[src/rtl/led_breather.sv]
// Breathing-LED PWM driver: ramps duty up, holds, ramps down, holds, once per synchronised tick.
// Optional macro LED_BREATHER_GAMMA_EN squares the duty before the PWM compare.
module led_breather #(
  parameter int PWM_W          = 8,
  parameter int STEP           = 16,
  parameter int HOLD_TICKS     = 4,
  parameter int LED_ACTIVE_LOW = 0
) (
  input  logic             clk_in,
  input  logic             rst_in,
  input  logic             en_in,
  input  logic             tick_in,
  output logic             led_out,
  output logic [PWM_W-1:0] duty_out,
  output logic [2:0]       state_out,
  output logic             cycle_done
);

  localparam int               HOLD_W    = (HOLD_TICKS > 1) ? $clog2(HOLD_TICKS) : 1;
  localparam logic [PWM_W-1:0] DUTY_MAX  = '1;
  localparam logic [PWM_W-1:0] STEP_V    = PWM_W'(STEP);
  localparam logic [HOLD_W-1:0] HOLD_LAST = HOLD_W'(HOLD_TICKS - 1);
  localparam logic             LED_POL   = (LED_ACTIVE_LOW != 0);

  typedef enum logic [2:0] {
    IDLE      = 3'd0,
    RAMP_UP   = 3'd1,
    HOLD_HIGH = 3'd2,
    RAMP_DOWN = 3'd3,
    HOLD_LOW  = 3'd4
  } state_t;

  state_t             state_q;
  logic [PWM_W-1:0]   duty_q;
  logic [PWM_W-1:0]   pwm_cnt_q;
  logic [PWM_W-1:0]   duty_eff;
  logic [HOLD_W-1:0]  hold_cnt_q;
  logic               sync1_q, sync2_q, sync3_q;
  logic               step;
  logic               cycle_done_q;
  logic               led_q;

  // Two flops resynchronise tick_in; the third gives a one-clock rising-edge pulse.
  always_ff @(posedge clk_in) begin
    if (rst_in) begin
      sync1_q <= 1'b0;
      sync2_q <= 1'b0;
      sync3_q <= 1'b0;
    end else begin
      sync1_q <= tick_in;
      sync2_q <= sync1_q;
      sync3_q <= sync2_q;
    end
  end

  assign step = sync2_q & ~sync3_q;

  always_ff @(posedge clk_in) begin
    if (rst_in) begin
      state_q      <= IDLE;
      duty_q       <= '0;
      hold_cnt_q   <= '0;
      cycle_done_q <= 1'b0;
    end else begin
      cycle_done_q <= 1'b0;
      if (!en_in) begin
        state_q    <= IDLE;
        duty_q     <= '0;
        hold_cnt_q <= '0;
      end else begin
        case (state_q)
          IDLE: begin
            duty_q     <= '0;
            hold_cnt_q <= '0;
            state_q    <= RAMP_UP;
          end
          RAMP_UP: if (step) begin
            // Saturate at full brightness rather than let the add wrap.
            if (duty_q >= DUTY_MAX - STEP_V) begin
              duty_q     <= DUTY_MAX;
              hold_cnt_q <= '0;
              state_q    <= HOLD_HIGH;
            end else begin
              duty_q <= duty_q + STEP_V;
            end
          end
          HOLD_HIGH: if (step) begin
            if (hold_cnt_q == HOLD_LAST) begin
              hold_cnt_q <= '0;
              state_q    <= RAMP_DOWN;
            end else begin
              hold_cnt_q <= hold_cnt_q + HOLD_W'(1);
            end
          end
          RAMP_DOWN: if (step) begin
            if (duty_q <= STEP_V) begin
              duty_q     <= '0;
              hold_cnt_q <= '0;
              state_q    <= HOLD_LOW;
            end else begin
              duty_q <= duty_q - STEP_V;
            end
          end
          HOLD_LOW: if (step) begin
            if (hold_cnt_q == HOLD_LAST) begin
              hold_cnt_q   <= '0;
              state_q      <= RAMP_UP;
              cycle_done_q <= 1'b1;
            end else begin
              hold_cnt_q <= hold_cnt_q + HOLD_W'(1);
            end
          end
          default: begin
            state_q    <= IDLE;
            duty_q     <= '0;
            hold_cnt_q <= '0;
          end
        endcase
      end
    end
  end

`ifdef LED_BREATHER_GAMMA_EN
  // Squaring approximates a perceptual gamma curve; keep the upper half of the product.
  logic [2*PWM_W-1:0] duty_wide;
  logic [2*PWM_W-1:0] duty_sq;
  assign duty_wide = {{PWM_W{1'b0}}, duty_q};
  assign duty_sq   = duty_wide * duty_wide;
  assign duty_eff  = duty_sq[2*PWM_W-1:PWM_W];
`else
  assign duty_eff = duty_q;
`endif

  always_ff @(posedge clk_in) begin
    if (rst_in) begin
      pwm_cnt_q <= '0;
      led_q     <= LED_POL;
    end else begin
      pwm_cnt_q <= pwm_cnt_q + PWM_W'(1);
      led_q     <= (pwm_cnt_q < duty_eff) ^ LED_POL;
    end
  end

  assign led_out    = led_q;
  assign duty_out   = duty_q;
  assign state_out  = state_q;
  assign cycle_done = cycle_done_q;

endmodule

[config.mk]
export PLATFORM = ihp-sg13g2
export DESIGN_NAME = led_breather
export DESIGN_NICKNAME = d
export VERILOG_FILES = /design/src/rtl/led_breather.sv
export SDC_FILE = /design/constraint.sdc
export NUM_CORES = 1
export LEC_CHECK = 0
export BUFFER_PORTS_ARGS = -buffer_cell sg13g2_buf_2
export CORE_MARGIN = 25
export CORE_UTILIZATION = 40
export CTS_CLUSTER_DIAMETER = 150
export DETAILED_ROUTE_END_ITERATION = 10
export HOLD_SLACK_MARGIN = 0.03
export PLACE_DENSITY = 0.71
export RECOVER_POWER = 100
export SLEW_MARGIN = 15
export SYNTH_ARGS = -nofsm -noshare
export SYNTH_HDL_FRONTEND = slang
export SYNTH_SLANG_ARGS = --single-unit
[constraint.sdc]
create_clock -name clk_in -period 1.7 [get_ports clk_in]
set_input_delay 0.17 -clock clk_in [delete_from_list [all_inputs] [get_ports clk_in]]
set_output_delay 0.17 -clock clk_in [all_outputs]
set_load 0.005 [all_outputs]
==> impl_metrics.json, run 1 <==
{
  "status": "finished, final reports clean",
  "viasPerCell": 5.49,
  "tightestPinTransition_ns": 0.308,
  "peakVddDrop_v": 0.00225,
  "reg2reg_depth": 6,
  "worstPathMaxFanout": 7,
  "crit_type": "reg2reg",
  "dieHeight_um": 130,
  "finalNonFillerCells": 209,
  "clockBufferDepth": 2,
  "clock.fmax_ghz": 0.728,
  "start_util": 0.425,
  "final_nets": 214,
  "grt_overflow_total": 0,
  "synth_area_mm2": 0.00254,
  "min_path_type": "in2reg",
  "numCtsBuffers": 5,
  "path_depth": 6,
  "gp_congestion": 0.483,
  "finalHoldViolCount": 0,
  "power.density_mw_per_mm2": 368,
  "yosysSeqAreaShare": 0.443,
  "worst-path-buf-inv": 1,
  "cap_violations": 0,
  "crit_path_start_kind": "flip-flop",
  "ios": 17,
  "r2r_slack_ns": 0.33,
  "setup_viol": 0,
  "port_buffers": 16,
  "postSynthCellCount": 167,
  "setup_ws_ns": 0.327,
  "die_area_mm2": 0.0168,
  "yosysWarnings": 1,
  "drc": 0,
  "synth_seq_cells": 23,
  "grt_pass1_vias": 1160,
  "clk_pin_slew_ns": 0.04,
  "critPathSlowestCell": "nor4_1",
  "hold_start": "tick_in",
  "required_ns": 1.78,
  "crit_chain": "buf_1 > nand3_1 > a21oi_1 > nor2b_2 > nor4_1 > mux2_1",
  "drt_iter0_markers": 65,
  "dp_hpwl_mm": 3.29,
  "core_mm2": 0.00599,
  "p_leak_nw": 203,
  "drv_slew": 0,
  "grt_antenna_before_repair": 0,
  "yosysUniqueCellTypes": 33,
  "cpPeakStageDelay_ns": 0.29,
  "routed_wl_mm": 4.17,
  "routed-via-count": 1148,
  "fin_skew_ns": 0.00142,
  "timing.rr.start": "duty_out[6]$_SDFFE_PP0P_",
  "antenna_cells": 0,
  "drv_fanout": 0,
  "tapcell.inserted": 0,
  "grt_max_degree": 9,
  "dp_cells": 203,
  "num_rows": 20,
  "clock-sinks": 23,
  "hold_depth": 2,
  "drive_above_1_share": 0.0526,
  "clock_tree.htree_level_count": 2,
  "syn2layout_area_growth_pct": 10.5,
  "ant_nets": 0,
  "postCtsSetupRepairBufs": 0,
  "post_drt_wl_per_cell_um": 20.0,
  "cts_resized": 0,
  "critPathLaunch": "duty_out[6]$_SDFFE_PP0P_",
  "rsz0062_at_grt": "no",
  "post-route-min-period_ns": 1.37,
  "clk_latency_ns": 0.19,
  "pre_cts_slack_ns": 0.483,
  "cts_tree": "done",
  "avgSynthCellArea_um2": 15.2,
  "worstPathArrival_ns": 1.45,
  "cp-end-kind": "flip-flop",
  "cts-root-buf": "buf_4",
  "grt_usage": 0.0351,
  "period_share": 0.808,
  "hold_buffers": 0,
  "maxSlewHeadroom": 0.877,
  "drtPass1Iterations": 4,
  "cp_top_family": "simple AND/OR/NAND/NOR gates",
  "die_w_um": 130,
  "grt_pass1_wl_mm": 6.79,
  "finalSetupTns_ns": 0
}
==> cells by family (layout without fill, tap and decap cells) <==
logic type,Yosys count,after routing,synth area share
AO/OA/AOI/OAI,31,31,0.131
XOR/XNOR,9,9,0.0514
buffers and inverters,19,39,0.0678
flip-flops,23,23,0.443
multiplexers,2,2,0.0143
other,1,23,0.00286
AND/OR/NAND/NOR,82,82,0.290
==> through the flow <==
step           instance area, µm²   util  power (mW)  hold WS [ns]
2_1_floorplan                2700      -       0.806         0.223
3_3_place_gp                 2780  0.465       0.819         0.248
3_5_place_dp                 2780  0.465       0.820         0.251
4_1_cts                      2860  0.478        1.05         0.119
5_1_grt                      2810  0.469        1.07         0.112
6_report                     2810  0.469        1.03         0.125
==> worst paths after layout <==
path / endpoint
max reg2reg: state_out[0]$_SDFFE_PP0P_
min: sync1_q$_SDFF_PP0_
min reg2reg: sync2_q$_SDFF_PP0_
max: state_out[0]$_SDFFE_PP0P_
==> registers in the layout, summed over array words and instances (netlist names) <==
signal and cells:
hold_cnt_q 2, state_out 3, pwm_cnt_q 8, led_out 1
sync1_q 1, sync2_q 1, duty_out 5, sync3_q 1
cycle_done 1
==> placed cells by master, fill, tap and decap left out, types with 2 or more instances in the layout <==
cell,netlist,routed
nor2_1,23,23
dfrbpq_1,23,23
tiehi,1,23
buf_1,6,23
nand2_1,14,14
o21ai_1,11,11
nand3_1,9,9
inv_1,8,9
nor2b_1,9,9
a21oi_1,7,9
nand2b_1,5,6
xor2_1,5,5
nor3_1,5,5
nor4_1,4,5
buf_4,2,5
xnor2_1,4,4
a22oi_1,4,4
a21o_1,3,3
a221oi_1,3,3
mux2_1,2,2
and2_1,2,2
nand3b_1,2,2
buf_2,1,2
==> cell type report <==
type                    instances  area (µm²)
repair buffers                 25         185
clock inverters                 1        5.44
multi-input cells             124        1210
inverters                       8        43.5
tie cells                      23         167
flip-flops and latches         23        1130
clock buffers                   5        72.6
fillers                       389        3180
==> where the power goes <==
part / total, mW / internal, mW / switching, mW
Combinational: 0.0573 / 0.0228 / 0.0345
Clock: 0.224 / 0.110 / 0.114
Sequential: 0.751 / 0.744 / 0.00659
Total: 1.03 / 0.877 / 0.155
==> per-layer routing <==
layer	GRT usage	wire length (µm)	vias up
Metal2	0.0910	2390	483
Metal3	0.0534	1690	20
Metal5	0	0	-
Metal1	-	-	645
Metal4	0	98	0
==> synth_stat cells <==
cell type   n  area [µm²]
a21o_1      3        38.1
a21oi_1     7        63.5
a21oi_2     3        43.5
a221oi_1    3        43.5
a22oi_1     4        43.4
and2_1      2        18.1
and3_1      1        12.7
and4_1      1        14.5
buf_1       6        43.5
buf_2       1        9.07
buf_4       2        29.0
buf_8       2        47.2
dfrbpq_1   23        1130
inv_1       8        43.5
mux2_1      2        36.3
nand2_1    14         102
nand2b_1    5        45.4
nand2b_2    2        29.0
nand3_1     9        81.6
nand3b_1    2        25.4
nand4_1     1        10.9
nor2_1     23         167
nor2b_1     9        81.6
nor2b_2     1        12.7
nor3_1      5        45.4
nor3_2      1        16.3
nor4_1      4        43.5
nor4_2      1        21.8
o21ai_1    11        99.8
or2_1       1        9.07
tiehi       1        7.26
xnor2_1     4        58.1
xor2_1      5        72.6
Power figures use the tool's default switching activity.
==> run 2, diff against run 1 <==
Clock period 1.7 ns to 1.3 ns, I/O delays scaled along.
==> run 2 against run 1 <==
Design area increased by 1.8%. Wire length rose by 2.4%. Die area unchanged. Worst setup slack lost 0.19 ns. Critical path depth decreased by 2. Cell count up 1.9%. Core utilization increased by 0.85 points. Fmax up 18%. Hold slack lost 0.035 ns. Clock power is 33% higher. Critical endpoint is now duty_out[2]$_SDFFE_PP0P_. Largest cell class unchanged. Largest power group unchanged. Highest routed layer unchanged.
==> impl_metrics.json, run 2 (synthesized netlist as in run 1, its figures left out) <==
{
  "drtPass1Iterations": 4,
  "grt_max_degree": 9,
  "drv_fanout": 0,
  "cp-end-kind": "flip-flop",
  "setup_viol": 0,
  "critPathSlowestCell": "dfrbpq_1",
  "maxSlewHeadroom": 0.879,
  "grt_overflow_total": 0,
  "viasPerCell": 5.70,
  "p_total_mw": 1.36,
  "crit_type": "reg2reg",
  "worst-path-buf-inv": 0,
  "pre_cts_slack_ns": 0.259,
  "clock_tree.htree_level_count": 2,
  "final_area_mm2": 0.00286,
  "hold_depth": 2,
  "ant_nets": 0,
  "grt_usage": 0.0347,
  "required_ns": 1.34,
  "core_mm2": 0.00599,
  "cp_top_family": "compound AO/OA/AOI/OAI gates",
  "clock.fmax_ghz": 0.858,
  "antenna_cells": 0,
  "drive_above_1_share": 0.0657,
  "min_to": "sync1_q$_SDFF_PP0_",
  "clock-sinks": 23,
  "post-route-min-period_ns": 1.17,
  "drt_iter0_markers": 65,
  "clk_pin_slew_ns": 0.04,
  "dp_hpwl_mm": 3.36,
  "mostFrequentLayoutCells": "buf_1, nor2_1, dfrbpq_1, tiehi, nand2_1",
  "layout_commonest_cell": "buf_1",
  "hold_buffers": 0,
  "place_area_mm2": 0.00281,
  "min_path_type": "in2reg",
  "postCtsSetupRepairBufs": 0,
  "worstPathArrival_ns": 1.21,
  "reg2reg_to": "duty_out[2]$_SDFFE_PP0P_",
  "grt_pass1_wl_mm": 6.73,
  "peakVddDrop_v": 0.00409,
  "routed-via-count": 1214,
  "die_w_um": 130,
  "fin_skew_ns": 0.00764,
  "cap_violations": 0,
  "die_area_mm2": 0.0168,
  "grt_antenna_before_repair": 0,
  "crit_chain": "mux2_1 > a21oi_1 > nand3b_1 > a221oi_1",
  "path_depth": 4,
  "gp_congestion": 0.489,
  "clockBufferDepth": 2,
  "largest_reg_flops": 8,
  "syn2layout_area_growth_pct": 12.5,
  "p_leak_nw": 199,
  "finalSetupTns_ns": 0,
  "regMostFlops": "pwm_cnt_q",
  "start_util": 0.425,
  "drc": 0,
  "rsz0062_at_grt": "no",
  "hold_ws_ns": 0.0898,
  "cts-root-buf": "buf_4",
  "crit_path_start_kind": "flip-flop",
  "cts_tree": "done",
  "reg2reg_depth": 4,
  "tightestPinTransition_ns": 0.303,
  "period_share": 0.896,
  "port_buffers": 16,
  "drv_slew": 0,
  "cpPeakStageDelay_ns": 0.27,
  "r2r_slack_ns": 0.13,
  "ios": 17,
  "timing.rr.start": "state_out[0]$_SDFFE_PP0P_",
  "setup_ws_ns": 0.135,
  "num_rows": 20,
  "clk_latency_ns": 0.19,
  "power.density_mw_per_mm2": 475,
  "finalHoldViolCount": 0,
  "hold_start": "tick_in",
  "grt_pass1_vias": 1127,
  "status": "finished, final reports clean",
  "routed_wl_mm": 4.27,
  "tapcell.inserted": 0,
  "dieHeight_um": 130,
  "worstPathMaxFanout": 7,
  "final_nets": 218,
  "post_drt_wl_per_cell_um": 20.1,
  "cts_resized": 0,
  "numCtsBuffers": 5
}
[run 2: changes by cell type in the layout (fill, tap and decap cells not counted), sizes merged]
cell  change
buf       +4
[run 2: cell type report]
type / instances / area, µm²
fillers: 380 / 3130
multi-input cells: 124 / 1230
flip-flops and latches: 23 / 1130
repair buffers: 29 / 214
tie cells: 23 / 167
clock buffers: 5 / 72.6
inverters: 8 / 43.5
clock inverters: 1 / 5.44
[run 2: per-stage QoR]
step	utilization	std cells
floorplan	-	189
global placement	0.470	207
detailed placement	0.470	207
CTS	0.483	213
global route	0.478	213
finish	0.478	213
[run 2: power by group]
| part | internal, mW | switching (mW) |
|---|---|---|
| Combinational | 0.0317 | 0.0456 |
| Sequential | 0.973 | 0.0100 |
| Clock | 0.144 | 0.155 |
[run 2: metal layers]
metal	wire length, µm	global-route usage	vias up
Metal4	121	0	0
Metal5	0	0	-
Metal2	2300	0.0897	538
Metal3	1850	0.0530	23
Metal1	-	-	653
[run 2: how the worst max path moves through the flow]
| stage | start | end | slack (ns) |
|---|---|---|---|
| detailed placement | duty_out[5]$_SDFFE_PP0P_ | duty_out[7]$_SDFFE_PP0P_ | 0.26 |
| global placement | duty_out[6]$_SDFFE_PP0P_ | led_out$_SDFF_PP0_ | 0.27 |
| global route | state_out[0]$_SDFFE_PP0P_ | duty_out[4]$_SDFFE_PP0P_ | 0.07 |
| CTS | state_out[1]$_SDFFE_PP0P_ | duty_out[7]$_SDFFE_PP0P_ | 0.24 |
| finish | state_out[0]$_SDFFE_PP0P_ | duty_out[2]$_SDFFE_PP0P_ | 0.13 |
| floorplan | duty_out[6]$_SDFFE_PP0P_ | state_out[0]$_SDFFE_PP0P_ | 0.28 |
==> run 3, diff against run 2 <==
--- a/config.mk
+++ b/config.mk
@@ -6,5 +6,5 @@
 export NUM_CORES = 1
 export LEC_CHECK = 0
-export BUFFER_PORTS_ARGS = -buffer_cell sg13g2_buf_2
+export BUFFER_PORTS_ARGS = -buffer_cell sg13g2_buf_4
 export CORE_MARGIN = 25
 export CORE_UTILIZATION = 40
@@ -12,4 +12,5 @@
 export DETAILED_ROUTE_END_ITERATION = 10
 export HOLD_SLACK_MARGIN = 0.03
+export MAX_ROUTING_LAYER = Metal4
 export PLACE_DENSITY = 0.71
 export RECOVER_POWER = 100
==> constraint.sdc (replaced) <==
create_clock -name clk_in -period 1.3 [get_ports clk_in]
set_input_delay 0.26 -clock clk_in [delete_from_list [all_inputs] [get_ports clk_in]]
set_output_delay 0.26 -clock clk_in [all_outputs]
set_load 0.005 [all_outputs]
==> run 3 against run 2 <==
Flip-flop and latch count is the same. Fmax grew 5.6%. Critical path type unchanged. Non-clock buffer count shrank 2. Die area is the same. Sequential power is essentially flat. Cell count shrank 0.94%. Register-to-register slack gained 0.06 ns. Worst setup slack gained 0.061 ns. Critical endpoint is now state_out[0]$_SDFFE_PP0P_. Critical path depth grew 1. Design area grew 2.8%.
==> impl_metrics.json, run 3 (synthesized netlist as in run 1, its figures left out) <==
{
  "worstPathMaxFanout": 8,
  "critPathCapture": "state_out[0]$_SDFFE_PP0P_",
  "grt_pass1_vias": 1185,
  "reg2reg_to": "state_out[0]$_SDFFE_PP0P_",
  "clk_latency_ns": 0.19,
  "clk_pin_slew_ns": 0.04,
  "maxSlewHeadroom": 0.921,
  "drc": 0,
  "setup_viol": 0,
  "p_total_mw": 1.36,
  "cap_violations": 0,
  "cts_tree": "done",
  "drive_above_1_share": 0.0569,
  "hold_buffers": 0,
  "cpPeakStageDelay_ns": 0.25,
  "core_mm2": 0.00599,
  "largest_reg_flops": 8,
  "ios": 17,
  "routed_wl_mm": 4.45,
  "reg2reg_depth": 5,
  "grt_max_degree": 9,
  "viasPerCell": 5.64,
  "post-route-min-period_ns": 1.10,
  "dr_wl_metal3_mm": 1.91,
  "peakVddDrop_v": 0.00311,
  "drt_iter0_markers": 61,
  "finalSetupTns_ns": 0,
  "drtPass1Iterations": 4,
  "regMostFlops": "pwm_cnt_q",
  "crit_chain": "nand2b_1 > nor2_1 > nor2b_1 > nor4_2 > mux2_1",
  "cp-end-kind": "flip-flop",
  "numCtsBuffers": 5,
  "grt_overflow_total": 0,
  "critPathLaunch": "state_out[2]$_SDFFE_PP0P_",
  "tapcell.inserted": 0,
  "period_share": 0.849,
  "dp_hpwl_mm": 3.57,
  "clock_tree.htree_level_count": 2,
  "fin_skew_ns": 0.00370,
  "drv_fanout": 0,
  "syn2layout_area_growth_pct": 15.6,
  "start_util": 0.425,
  "grt_pass1_wl_mm": 7.21,
  "clock-sinks": 23,
  "p_leak_nw": 200,
  "clockBufferDepth": 2,
  "tightestPinTransition_ns": 0.199,
  "finalHoldViolCount": 0,
  "final_nets": 216,
  "post_drt_wl_per_cell_um": 21.1,
  "worstPathArrival_ns": 1.18,
  "cts-root-buf": "buf_4",
  "ant_nets": 0,
  "cts_resized": 0,
  "power.density_mw_per_mm2": 462,
  "crit_type": "reg2reg",
  "routed-via-count": 1190,
  "die_area_mm2": 0.0168,
  "crit_path_start_kind": "flip-flop",
  "clock.fmax_ghz": 0.906,
  "grt_antenna_before_repair": 0,
  "num_rows": 20,
  "routed-wl-metal4_um": 134,
  "hold_ws_ns": 0.256,
  "postCtsSetupRepairBufs": 0,
  "drv_slew": 0,
  "r2r_slack_ns": 0.20,
  "port_buffers": 16,
  "mostFrequentLayoutCells": "nor2_1, dfrbpq_1, tiehi",
  "dieHeight_um": 130,
  "antenna_cells": 0,
  "timing.rr.start": "state_out[2]$_SDFFE_PP0P_",
  "grt_usage": 0.0520,
  "status": "finished, final reports clean",
  "critPathSlowestCell": "dfrbpq_1",
  "gp_congestion": 0.595,
  "rsz0062_at_grt": "no",
  "die_w_um": 130,
  "required_ns": 1.37,
  "min_path_type": "in2reg",
  "wl_metal2_mm": 2.40
}
## run 3: cell types whose count changed in the layout (fill, tap and decap cells not counted)
cell	before	now
buf_1	27	13
dlygate4sd2_1	0	13
buf_2	2	0
a21oi_1	8	7
a21oi_2	2	3
buf_4	5	6
nand2b_1	5	6
nand2b_2	2	1
nor2b_1	9	10
nor2b_2	1	0
## run 3: how the worst min path moves through the flow
stage,endpoint,slack [ns],depth (start not counted),from
after floorplan,sync2_q$_SDFF_PP0_,0.25,1,sync1_q$_SDFF_PP0_
after CTS,sync3_q$_SDFF_PP0_,0.21,2,rst_in
final,sync1_q$_SDFF_PP0_,0.26,2,tick_in
after global placement,sync2_q$_SDFF_PP0_,0.25,1,sync1_q$_SDFF_PP0_
after global routing,sync1_q$_SDFF_PP0_,0.25,2,tick_in
after detailed placement,sync2_q$_SDFF_PP0_,0.25,1,sync1_q$_SDFF_PP0_
## run 3: power by group
part           switching (mW)  internal, mW
clock                   0.150         0.144
combinational          0.0469        0.0333
sequential             0.0102         0.973
total                   0.207          1.15
## run 3: worst max-delay path, delay by kind of cell (launching register included)
| family | cells | cell delay, ns |
|---|---|---|
| mux | 1 | 0.20 |
| simple gates | 4 | 0.54 |
| flops | 1 | 0.25 |
## run 3: area by class of cell
type,instances,area [µm²]
Sequential cell,23,1130
Inverter,8,43.5
Multi-Input combinational cell,124,1230
Fill cell,356,3050
Clock buffer,5,72.6
Tie cell,23,167
Timing Repair Buffer,27,298
Clock inverter,1,5.44
## run 3: stage by stage
stage               instance area (µm²)  std cells  utilization  worst slack (ns)
floorplan                          2700        189            -             0.281
global placement                   2880        205        0.482             0.256
detailed placement                 2880        205        0.482             0.234
CTS                                2960        211        0.495             0.209
global route                       2940        211        0.491            0.0960
finish                             2940        211        0.491             0.196
## run 3: routing by layer
metal,global-route usage,up-vias,share of wire
Metal1,-,646,-
Metal2,0.0939,521,0.54
Metal3,0.0592,23,0.43
Metal4,0.000794,0,0.030
Metal5,-,-,0
